**src/rtl/led_pattern_pkg.sv**
```systemverilog
// Shared mode encodings, bounce direction and PWM width for the LED pattern generator.
package led_pattern_pkg;

    typedef enum logic [1:0] {
        MODE_STATIC = 2'd0,
        MODE_BLINK  = 2'd1,
        MODE_ROTATE = 2'd2,
        MODE_BOUNCE = 2'd3
    } mode_e;

    typedef enum logic {
        DIR_UP   = 1'b0,
        DIR_DOWN = 1'b1
    } dir_e;

    localparam int PWM_W = 4;

endpackage

```
**src/rtl/led_pattern_gen_tick_prescaler.sv**
```systemverilog
// Step-rate prescaler: counts 0..DIV-1 while enabled and emits a registered one-cycle tick
// on the cycle after the terminal count. clr restarts the count and drops any pending tick.
module tick_prescaler #(
    parameter int DIV = 4
) (
    input  logic clk,
    input  logic rst_n,
    input  logic en,
    input  logic clr,
    output logic tick
);

    localparam int              CNT_W = (DIV > 1) ? $clog2(DIV) : 1;
    localparam logic [CNT_W-1:0] LAST = CNT_W'(DIV - 1);

    logic [CNT_W-1:0] cnt_q;
    logic             tick_q;

    always_ff @(posedge clk or negedge rst_n) begin
        if (!rst_n) begin
            cnt_q  <= '0;
            tick_q <= 1'b0;
        end else if (clr) begin
            cnt_q  <= '0;
            tick_q <= 1'b0;
        end else if (en) begin
            tick_q <= (cnt_q == LAST);
            cnt_q  <= (cnt_q == LAST) ? '0 : cnt_q + CNT_W'(1);
        end else begin
            tick_q <= 1'b0;
        end
    end

    assign tick = tick_q;

endmodule

```
**src/rtl/led_pattern_gen.sv**
```systemverilog
// Run-time selectable LED pattern driver (static/blink/rotate/bounce) stepped by a prescaled tick.
// Define LED_PWM_EN to gate the LED outputs with a 4-bit brightness PWM.
module led_pattern_gen
    import led_pattern_pkg::*;
#(
    parameter int NUM_LEDS = 4,
    parameter int CLK_HZ   = 12000000,
    parameter int STEP_HZ  = 4
) (
    input  logic                clk,
    input  logic                rst_n,
    input  logic                en,
    input  logic [1:0]          mode,
    input  logic [NUM_LEDS-1:0] pattern,
    input  logic [PWM_W-1:0]    bright,
    output logic                tick,
    output logic [NUM_LEDS-1:0] led
);

    // mode_q      | meaning
    // MODE_STATIC | led follows pattern every cycle
    // MODE_BLINK  | phase toggles per tick, led = phase ? pattern : 0
    // MODE_ROTATE | led rotates left per tick, seeded from pattern at reload
    // MODE_BOUNCE | one-hot walks up and down, ends not repeated

    localparam int               DIV      = CLK_HZ / STEP_HZ;
    localparam int               POS_W    = (NUM_LEDS > 1) ? $clog2(NUM_LEDS) : 1;
    localparam logic [POS_W-1:0] POS_LAST = POS_W'(NUM_LEDS - 1);

    if (DIV < 2) begin : g_div_check
        $error("led_pattern_gen: CLK_HZ/STEP_HZ must be at least 2");
    end

    mode_e               mode_q;
    logic [NUM_LEDS-1:0] led_q;
    logic                phase_q, phase_d;
    logic [POS_W-1:0]    pos_q, pos_d;
    dir_e                dir_q, dir_d;
    logic                mode_chg;
    logic                tick_w;

    assign mode_chg = (mode != mode_q);

    tick_prescaler #(.DIV(DIV)) u_prescaler (
        .clk   (clk),
        .rst_n (rst_n),
        .en    (en),
        .clr   (mode_chg),
        .tick  (tick_w)
    );

    function automatic logic [NUM_LEDS-1:0] one_hot(input logic [POS_W-1:0] p);
        logic [NUM_LEDS-1:0] r;
        for (int i = 0; i < NUM_LEDS; i++) r[i] = (p == POS_W'(i));
        return r;
    endfunction

    function automatic logic [NUM_LEDS-1:0] rot_left(input logic [NUM_LEDS-1:0] v);
        logic [NUM_LEDS-1:0] r;
        for (int i = 0; i < NUM_LEDS; i++) r[(i + 1) % NUM_LEDS] = v[i];
        return r;
    endfunction

    always_comb begin
        phase_d = tick_w ? ~phase_q : phase_q;
        pos_d   = pos_q;
        dir_d   = dir_q;
        if (tick_w && (NUM_LEDS > 1)) begin
            if (dir_q == DIR_UP) begin
                if (pos_q == POS_LAST) begin
                    dir_d = DIR_DOWN;
                    pos_d = pos_q - POS_W'(1);
                end else begin
                    pos_d = pos_q + POS_W'(1);
                end
            end else if (pos_q == '0) begin
                dir_d = DIR_UP;
                pos_d = pos_q + POS_W'(1);
            end else begin
                pos_d = pos_q - POS_W'(1);
            end
        end
    end

    // A mode change reloads state and takes priority over a tick on the same cycle.
    always_ff @(posedge clk or negedge rst_n) begin
        if (!rst_n) begin
            mode_q  <= MODE_STATIC;
            led_q   <= '0;
            phase_q <= 1'b1;
            pos_q   <= '0;
            dir_q   <= DIR_UP;
        end else if (mode_chg) begin
            mode_q  <= mode_e'(mode);
            phase_q <= 1'b1;
            pos_q   <= '0;
            dir_q   <= DIR_UP;
            led_q   <= (mode_e'(mode) == MODE_BOUNCE) ? one_hot('0) : pattern;
        end else begin
            case (mode_q)
                MODE_STATIC: led_q <= pattern;
                MODE_BLINK: begin
                    phase_q <= phase_d;
                    led_q   <= phase_d ? pattern : '0;
                end
                MODE_ROTATE: begin
                    if (tick_w) led_q <= rot_left(led_q);
                end
                MODE_BOUNCE: begin
                    pos_q <= pos_d;
                    dir_q <= dir_d;
                    led_q <= one_hot(pos_d);
                end
                default: led_q <= '0;
            endcase
        end
    end

    assign tick = tick_w;

`ifdef LED_PWM_EN
    logic [PWM_W-1:0] pwm_q;

    always_ff @(posedge clk or negedge rst_n) begin
        if (!rst_n) pwm_q <= '0;
        else        pwm_q <= pwm_q + PWM_W'(1);
    end

    assign led = led_q & {NUM_LEDS{(pwm_q < bright)}};
`else
    logic bright_unused;
    assign bright_unused = ^bright;
    assign led = led_q;
`endif

endmodule

```
**config.mk**
```make
export PLATFORM = asap7
export DESIGN_NAME = led_pattern_gen
export DESIGN_NICKNAME = d
export VERILOG_FILES = /design/src/rtl/led_pattern_pkg.sv /design/src/rtl/led_pattern_gen_tick_prescaler.sv /design/src/rtl/led_pattern_gen.sv
export SDC_FILE = /design/constraint.sdc
export NUM_CORES = 1
export LEC_CHECK = 0
export ABC_AREA = 1
export BUFFER_PORTS_ARGS = -buffer_cell BUFx4_ASAP7_75t_R
export CAP_MARGIN = 0
export CORE_ASPECT_RATIO = 0.5
export CORE_MARGIN = 2
export CORE_UTILIZATION = 40
export CORNER = TC
export DETAILED_ROUTE_END_ITERATION = 12
export SYNTH_ARGS = -nofsm -noshare
export SYNTH_HDL_FRONTEND = slang
export SYNTH_SLANG_ARGS = --single-unit
```
**constraint.sdc**
```tcl
# times in ps, capacitances in fF
create_clock -name clk -period 540 [get_ports clk]
set_clock_uncertainty 15 [all_clocks]
set_input_delay 162 -clock clk [delete_from_list [all_inputs] [get_ports clk]]
set_output_delay 162 -clock clk [all_outputs]
set_load 1 [all_outputs]
```
==> results of run 1 <==
## power groups by stage
stage          registers (mW)  clock network [mW]  logic (mW)
6_report               0.0480              0.0597      0.0256
5_1_grt                0.0481              0.0626      0.0272
2_1_floorplan          0.0491                   0      0.0190
4_1_cts                0.0480              0.0603      0.0258
3_3_place_gp           0.0493                   0      0.0255
3_5_place_dp           0.0494                   0      0.0257
## layout by cell type, fill, tap and decap left out, types with 2 or more instances in the layout
master	Yosys	routed
AND2x2	8	8
AND3x1	13	13
AO21x1	11	11
AOI21x1	14	14
BUFx10	0	2
BUFx4	0	18
DFFASRHQNx1	33	33
INVx1	36	36
INVx2	3	3
NAND2x1	28	28
NAND2x2	4	4
NAND3x1	9	9
NOR2x1	35	35
NOR2x2	2	2
NOR3x1	2	2
OA211x2	2	2
OA21x2	5	5
OAI21x1	12	12
OAI22x1	2	2
OR3x1	2	2
OR4x1	4	4
TIEHIx1	1	33
XOR2x2	7	7
## final cells by class
class / instances / area share
multi-input combinational: 169 / 0.482
clock buffer: 8 / 0.0263
tap: 46 / 0.0356
timing repair buffer: 13 / 0.0352
tie: 33 / 0.0383
inverter: 41 / 0.0511
sequential: 33 / 0.332
## worst max path at each step
stage | to | cells after the start | from
3_3_place_gp | led[2]$_DFFE_PN0P_ | 7 | mode[0]
4_1_cts | tick | 2 | u_prescaler.tick$_DFF_PN0_
5_1_grt | tick | 2 | u_prescaler.tick$_DFF_PN0_
2_1_floorplan | led[0]$_DFFE_PN0P_ | 7 | mode[1]
6_report | tick | 2 | u_prescaler.tick$_DFF_PN0_
3_5_place_dp | led[3]$_DFFE_PN0P_ | 7 | mode[0]
## sequential cells by signal, summed over array words and instances, names as in the netlist
name               cells
dir_q                  1
u_prescaler.cnt_q     22
u_prescaler.tick       1
pos_q                  2
led                    4
mode_q                 2
phase_q                1
## per-stage QoR
| step | hold slack, ps | area (µm²) | cells | worst slack [ps] | utilization |
|---|---|---|---|---|---|
| after floorplan | 42.0 | 34.6 | 282 | 180 | - |
| after global placement | 44.1 | 36.7 | 335 | 116 | 0.462 |
| after detailed placement | 44.5 | 36.7 | 335 | 112 | 0.462 |
| after CTS | 43.9 | 37.7 | 343 | 158 | 0.474 |
| after global routing | 45.5 | 37.7 | 343 | 151 | 0.474 |
| final | 44.4 | 37.7 | 343 | 157 | 0.474 |
## worst max-delay path, stage by stage (launching register included)
cell	delay (ps)
DFFASRHQNx1	88
INVx1	30
BUFx4	32
## layer usage
metal / vias to the layer above / routed length [µm] / track usage
M1: 856 / - / -
M5: 0 / 11 / 0.0102
M2: 1243 / 258 / 0.100
M6: 0 / 0 / 0
M3: 83 / 276 / 0.0823
M4: 7 / 48 / 0.0129
M7: - / 0 / 0
## logic make-up (layout without fill, tap and decap cells)
kind of cell / after synthesis / after routing / synth area share
buffers and inverters: 47 / 62 / 0.0743
xor gates and xnor gates: 8 / 8 / 0.0387
other: 1 / 33 / 0.00132
and+or+nand+nor: 112 / 112 / 0.341
DFF: 33 / 33 / 0.377
AOI/OAI and AO/OA: 49 / 49 / 0.167
==> results.cfg, run 1 <==
[sta]
relSlewSlack = 0.737
period_needed_ps = 383
slew_violations = 0
finalCritPeriodShare = 0.709
setup_tns_ps = 0
rsz0062_at_grt = false
worst_pin_slew_ps = 84.0
fmax_mhz = 2610
setup_viol = 0
hold_viol_final = 0

[global_route]
track_usage = 0.0424
grt.overflow.total = 0
grt_pass1_wl_um = 982
grt_pass1_vias = 2061
grt_max_degree = 34

[worst_hold_path]
hold_class = reg2reg
worstHoldPathCells = 1
hold_path_end = u_prescaler.cnt_q[3]$_DFFE_PN0P_
min_from = u_prescaler.cnt_q[3]$_DFFE_PN0P_

[logic_synthesis]
yosysMostFrequentCell = INVx1
syn_avg_cell_area_um2 = 0.133
yosysWarnings = 1
ys_top_cells_by_count = 36 x INVx1, 35 x NOR2x1, 33 x DFFASRHQNx1
synth_top_area_frac = 0.377
async_flop_share = 1.00
yosysUniqueCellTypes = 35
synth_largest_area_cell = DFFASRHQNx1
ys_ff_latch = 33
seq_area_frac_synth = 0.377
synthCells = 250
ys_top_cells_by_area = DFFASRHQNx1 38%, NOR2x1 9.2%, NAND2x1 7.4%, AOI21x1 4.9%, INVx1 4.7%
synth_flop_cell = DFFASRHQNx1
netlist_area_um2 = 33.2

[clocking]
clock-root-buffer = BUFx4
cts-buffers-inserted = 5
clock_latency_ps = 56
cts.sinks = 33
cts.repair.resized = 0
htreeDepth = 2
cts_tree = done
cts_setup_buffers = 0
clock_path_buffers = 2
clk_pin_slew_worst_paths_ps = 23
ctsHoldBuffers = 0

[final_layout]
insertedDiodeCount = 0
fillers = 415
regArea_um2 = 12.5
drive_gt1_frac = 0.195
area_growth_pct = 13.6
multi_input_area_um2 = 18.2
nets = 309

[power_and_ir_drop]
clkPwrFrac = 0.448
p_seq_frac = 0.360
leakage_nw = 25.1
power_switching_mw = 0.0444
ir_worst_vdd_mv = 1.28
p_int_mw = 0.0888
p_comb_frac = 0.192
p_total_mw = 0.133
cellPowerDensity_nw_per_um2 = 3540
swShare = 0.333

[place]
io_buffers = 13
place_congestion = 0.570
dp_hpwl_um = 453

[critical_path]
cp_max_fo = 7
cp-start-kind = flop
cp-end-kind = output port
path_class = reg2out
reg2reg_to = led[3]$_DFFE_PN0P_
reg2reg_from = mode_q[0]$_DFFE_PN0P_
arrival_ps = 206
r2r_cells = 6
reg2reg_slack_ps = 217
worst_ep_required_time_ps = 363

[flow_run]
cap_violations = 0

[floorplanning]
boundaryPins = 18
die_y_um = 10.4
start_util = 0.417
die_w_um = 16.9
core_um2 = 79.5
die-area_um2 = 176
row_count = 23

[detailed_routing]
drt_iter0_markers = 48
vias_per_cell = 6.38
wirelength_um = 595
num_vias = 2189
drt-wirelength-per-cell_um = 1.73
dr.pass1.iters = 2
drc = 0
postRouteAntennaNets = 0

[status]
status = finished clean
Power figures use the tool's default switching activity.
==> run 2: changes to the inputs <==
Settings changed: ABC_AREA 1 to 0.
Clock period 540 ps to 400 ps, I/O delays scaled along.
==> run 2 against run 1 <==
Effect of this change:
- sequential power increased by 31%
- global-route usage decreased by 0.35 points
- wire length decreased by 21%
- final cell count decreased by 20%
- critical path type unchanged
- critical endpoint unchanged
==> results.cfg, run 2 <==
[status]
status = finished clean

[logic_synthesis]
yosysMostFrequentCell = DFFASRHQNx1
yosysUniqueCellTypes = 23
ys_top_cells_by_area = DFFASRHQNx1 46%, AND3x1 6.1%, OR4x1 5.2%, NAND2x1 4.8%, XOR2x2 4.7%
ys_top_cells_by_count = 33 x DFFASRHQNx1, 19 x AND3x1, 15 x NAND2x1
synthCells = 189
syn_avg_cell_area_um2 = 0.145
yosysWarnings = 1
netlist_area_um2 = 27.4
ys_ff_latch = 33
synth_top_area_frac = 0.457
seq_area_frac_synth = 0.457
synth_largest_area_cell = DFFASRHQNx1
async_flop_share = 1.00
synth_flop_cell = DFFASRHQNx1

[critical_path]
worst_ep_required_time_ps = 265
reg2reg_from = u_prescaler.cnt_q[4]$_DFFE_PN0P_
arrival_ps = 211
path_class = reg2out
startpoint = u_prescaler.tick$_DFF_PN0_
cp-end-kind = output port
cp-start-kind = flop
cp_max_fo = 9

[clocking]
clock_latency_ps = 56
cts_tree = done
clock_path_buffers = 2
clock-root-buffer = BUFx4
ctsHoldBuffers = 0
cts_setup_buffers = 0
htreeDepth = 2
clk_pin_slew_worst_paths_ps = 23
cts.repair.resized = 0
cts-buffers-inserted = 5
cts.sinks = 33

[detailed_routing]
drc = 0
wirelength_um = 473
dr.pass1.iters = 2
vias_per_cell = 6.89
postRouteAntennaNets = 0
num_vias = 1903
drt_iter0_markers = 48
drt-wirelength-per-cell_um = 1.71

[final_layout]
fin_cells = 276
multi_input_area_um2 = 13.5
fin_area_um2 = 31.7
fillers = 352
insertedDiodeCount = 0
nets = 246
final_cell_mix = 33 x DFFASRHQNx1, 33 x TIEHIx1, 19 x AND3x1, 18 x BUFx4, 15 x NAND2x1
largest_reg_flops = 22
area_growth_pct = 15.7
drive_gt1_frac = 0.256
largest-register = u_prescaler.cnt_q
regArea_um2 = 12.5

[floorplanning]
start_util = 0.416
row_count = 21
die_y_um = 9.85
die_w_um = 15.7
die-area_um2 = 155
core_um2 = 65.8
boundaryPins = 18

[global_route]
grt.overflow.total = 0
grt_pass1_vias = 1741
track_usage = 0.0389
grt_max_degree = 34
grt_pass1_wl_um = 804

[sta]
period_needed_ps = 346
fmax_mhz = 2890
worst_pin_slew_ps = 83.4
relSlewSlack = 0.739
setup_viol = 0
setup_tns_ps = 0
rsz0062_at_grt = false
final.setup.worst_slack_ps = 54.0
hold_viol_final = 0
slew_violations = 0
finalCritPeriodShare = 0.865

[power_and_ir_drop]
leakage_nw = 21.7
clkPwrFrac = 0.439
power_switching_mw = 0.0519
swShare = 0.327
p_seq_frac = 0.396
cellPowerDensity_nw_per_um2 = 5020
p_int_mw = 0.107
p_comb_frac = 0.165
ir_worst_vdd_mv = 2.13

[worst_hold_path]
min_from = led[2]$_DFFE_PN0P_
hold_class = reg2reg

[place]
placedCellCount = 268
preCtsSetupSlack_ps = 34.5
dp_hpwl_um = 343
place_congestion = 0.556
placed_cell_area_um2 = 30.8
io_buffers = 13

[flow_run]
cap_violations = 0
run 2: cell count changes after synthesis, moves of 9 or more:
cell and change:
AOI21x1 -10, OR4x1 +10, NAND2x1 -13, OR3x1 +10, NAND3x1 -9, NOR2x1 -30, INVx1 -22
run 2: final timing paths:
kind | end | slack, ps | depth (start not counted)
min in group asynchronous | led[3]$_DFFE_PN0P_ | 57 | 1
min | led[2]$_DFFE_PN0P_ | 56 | 2
max in group asynchronous | phase_q$_DFFE_PN1P_ | 264 | 1
max | tick | 54 | 2
max reg2reg | u_prescaler.cnt_q[16]$_DFFE_PN0P_ | 56 | 5
min reg2reg | led[2]$_DFFE_PN0P_ | 56 | 2
run 2: through the flow:
stage | util | power, mW | hold slack, ps
3_3_place_gp | 0.468 | 0.0912 | 55.6
4_1_cts | 0.481 | 0.161 | 56.1
6_report | 0.481 | 0.159 | 55.5
2_1_floorplan | - | 0.0824 | 53.3
5_1_grt | 0.481 | 0.166 | 56.4
3_5_place_dp | 0.468 | 0.0912 | 55.9
run 2: worst max-delay path, cell delays in order, from the launching register on:
cell and delay [ps]:
DFFASRHQNx1 92, INVx1 30, BUFx4 32
run 2: power groups by stage:
stage                     clock (mW)  combinational, mW  sequential, mW
after global routing          0.0745             0.0279          0.0631
after global placement             0             0.0263          0.0649
after floorplan                    0             0.0185          0.0640
after detailed placement           0             0.0264          0.0649
after CTS                     0.0717             0.0264          0.0630
final                         0.0698             0.0262          0.0630
run 2: area by class of cell:
type	count	share of cell area
Clock buffer	6	0.0226
Clock inverter	2	0.00461
Inverter	14	0.0193
Multi-Input combinational cell	132	0.427
Sequential cell	33	0.395
Tap cell	42	0.0387
Tie cell	33	0.0456
Timing Repair Buffer	14	0.0465
run 2: cells by family (layout without fill, tap and decap cells):
group,count (synthesis),after routing,synth area share
AO/OA/AOI/OAI,31,31,0.123
XOR/XNOR,13,13,0.0762
buffers and inverters,23,36,0.0464
flip-flops,33,33,0.457
other,1,33,0.00160
AND/OR/NAND/NOR,88,88,0.295
run 2: routing by layer:
metal / up-vias / wire length, µm / global-route usage / part of all wire
M5: 0 / 14 / 0.0112 / 0.030
M7: - / 0 / 0 / 0
M1: 714 / - / - / -
M3: 85 / 220 / 0.0714 / 0.47
M2: 1085 / 209 / 0.0918 / 0.44
M4: 19 / 30 / 0.0158 / 0.063
M6: 0 / 0 / 0 / 0
==> run 3: changes to the inputs <==
Settings changed: ABC_AREA 0 to 1, CELL_PAD_IN_SITES_DETAIL_PLACEMENT from default to 1, CELL_PAD_IN_SITES_GLOBAL_PLACEMENT from default to 2, PLACE_DENSITY_LB_ADDON from default to 0.1.
==> run 3 against run 2 <==
Effect of this change:
- setup slack better by 7.2 ps
- count of clock-buffer cells in the layout up 1
- combinational power up 33%
- global-route usage rose by 0.66 points
- sequential share of layout area is 6.3 points lower
- hold slack lost 11 ps
- first-iteration DRC count down 19%
- register-to-register slack better by 28 ps
- non-clock buffer count stayed put
- clock power about the same
- power increased by 6.4%
- largest power group unchanged
- highest routed layer unchanged
==> results.cfg, run 3 (same netlist as run 1, synthesis figures left out) <==
[status]
status = finished clean

[power_and_ir_drop]
leakage_nw = 24.9
ir_worst_vdd_mv = 1.67
cellPowerDensity_nw_per_um2 = 4500
p_total_mw = 0.169

[critical_path]
path_class = reg2out
path_buf_inv = 2
r2r_cells = 8
arrival_ps = 204
cp_slowest_cell = DFFASRHQNx1
reg2reg_from = u_prescaler.cnt_q[0]$_DFFE_PN0P_
reg2reg_slack_ps = 84
worst_ep_required_time_ps = 265
cp-start-kind = flop
cp_max_fo = 7
path_cells = INVx1, BUFx4
cp_top_family = flip-flops
cp_slowest_stage_delay_ps = 87
reg2reg_to = u_prescaler.cnt_q[16]$_DFFE_PN0P_
cp.depth = 2
cp-end-kind = output port

[sta]
final.setup.worst_slack_ps = 61.2
setup_tns_ps = 0
relSlewSlack = 0.739
finalCritPeriodShare = 0.847
slew_violations = 0
fmax_mhz = 2950
rsz0062_at_grt = false
hold_viol_final = 0
setup_viol = 0
worst_pin_slew_ps = 83.5
period_needed_ps = 339

[global_route]
grt_pass1_vias = 2129
grt.overflow.total = 0
grt_max_degree = 34
track_usage = 0.0455
grt_pass1_wl_um = 1040

[final_layout]
fin_util = 0.473
largest-register = u_prescaler.cnt_q
largest_reg_flops = 22
final_cell_mix = 36 x INVx1, 35 x NOR2x1, 33 x DFFASRHQNx1, 33 x TIEHIx1, 28 x NAND2x1
area_growth_pct = 13.4
fin_area_um2 = 37.6
nets = 310
layout_commonest_cell = INVx1
fillers = 536
drive_gt1_frac = 0.198
insertedDiodeCount = 0

[place]
preCtsSetupSlack_ps = 22.8
io_buffers = 13
place_congestion = 0.543
placed_cell_area_um2 = 36.8
dp_hpwl_um = 479

[detailed_routing]
postRouteAntennaNets = 0
num_vias = 2176
vias_per_cell = 6.33
wirelength_um = 626
drt_iter0_markers = 39
dr.pass1.iters = 4
drc = 0
drt-wirelength-per-cell_um = 1.82

[floorplanning]
die_w_um = 16.9
core_um2 = 79.5
boundaryPins = 18
start_util = 0.417
die-area_um2 = 176
die_y_um = 10.4
row_count = 23

[clocking]
cts-buffers-inserted = 5
cts_tree = done
clock_path_buffers = 2
htreeDepth = 2
cts.sinks = 33
cts_setup_buffers = 0
clk_pin_slew_worst_paths_ps = 22
cts.repair.resized = 0
clock-root-buffer = BUFx4
clock_latency_ps = 55
ctsHoldBuffers = 0

[worst_hold_path]
hold_path_end = u_prescaler.cnt_q[3]$_DFFE_PN0P_
hold_class = reg2reg
min_from = u_prescaler.cnt_q[3]$_DFFE_PN0P_
worstHoldPathCells = 1

[flow_run]
cap_violations = 0
run 3: changes by cell type in the layout (fill, tap and decap cells not counted), sizes merged, moves of 5 or more:
cell   change
OR4       -10
OR2        -5
OR3       -10
NAND2     +17
INV       +26
NAND3     +10
AND3       -7
NOR2      +32
AOI21     +10
run 3: how the worst max path moves through the flow:
stage / startpoint / end / slack [ps]
2_1_floorplan: mode[1] / led[0]$_DFFE_PN0P_ / 82
3_3_place_gp: mode[0] / led[1]$_DFFE_PN0P_ / 26
3_5_place_dp: mode[0] / led[1]$_DFFE_PN0P_ / 23
4_1_cts: u_prescaler.tick$_DFF_PN0_ / tick / 58
5_1_grt: u_prescaler.tick$_DFF_PN0_ / tick / 52
6_report: u_prescaler.tick$_DFF_PN0_ / tick / 61
run 3: area by class of cell:
type / instances / area (µm²) / area share
Clock buffer: 7 / 0.758 / 0.0202
Clock inverter: 1 / 0.0729 / 0.00194
Inverter: 41 / 1.92 / 0.0512
Multi-Input combinational cell: 169 / 18.2 / 0.483
Sequential cell: 33 / 12.5 / 0.333
Tap cell: 46 / 1.34 / 0.0357
Tie cell: 33 / 1.44 / 0.0384
Timing Repair Buffer: 14 / 1.41 / 0.0376
run 3: power by group:
group / leakage (nW) / switching [mW] / internal, mW
Combinational: 19.0 / 0.0224 / 0.0125
Sequential: 4.92 / 0.00286 / 0.0619
Clock: 0.981 / 0.0352 / 0.0344
run 3: metal layers:
layer | part of all wire | up-vias | routed length [µm] | track usage
M2 | 0.45 | 1241 | 281 | 0.108
M6 | 0 | 0 | 0 | 0
M7 | 0 | - | 0 | 0
M4 | 0.048 | 12 | 30 | 0.0138
M1 | - | 858 | - | -
M3 | 0.48 | 65 | 298 | 0.0866
M5 | 0.027 | 0 | 17 | 0.0128
run 3: stage by stage:
stage / cells / hold WS (ps)
2_1_floorplan: 282 / 42.0
3_3_place_gp: 336 / 44.1
3_5_place_dp: 336 / 45.0
4_1_cts: 344 / 45.3
5_1_grt: 344 / 48.5
6_report: 344 / 44.4
run 3: worst register-to-register path: cells and delay by family, from the launching register on:
kind	cells	stage delay, ps
AO/OA/AOI/OAI	2	63
buffers and inverters	2	43
flip-flops	1	83
AND/OR/NAND/NOR	4	95
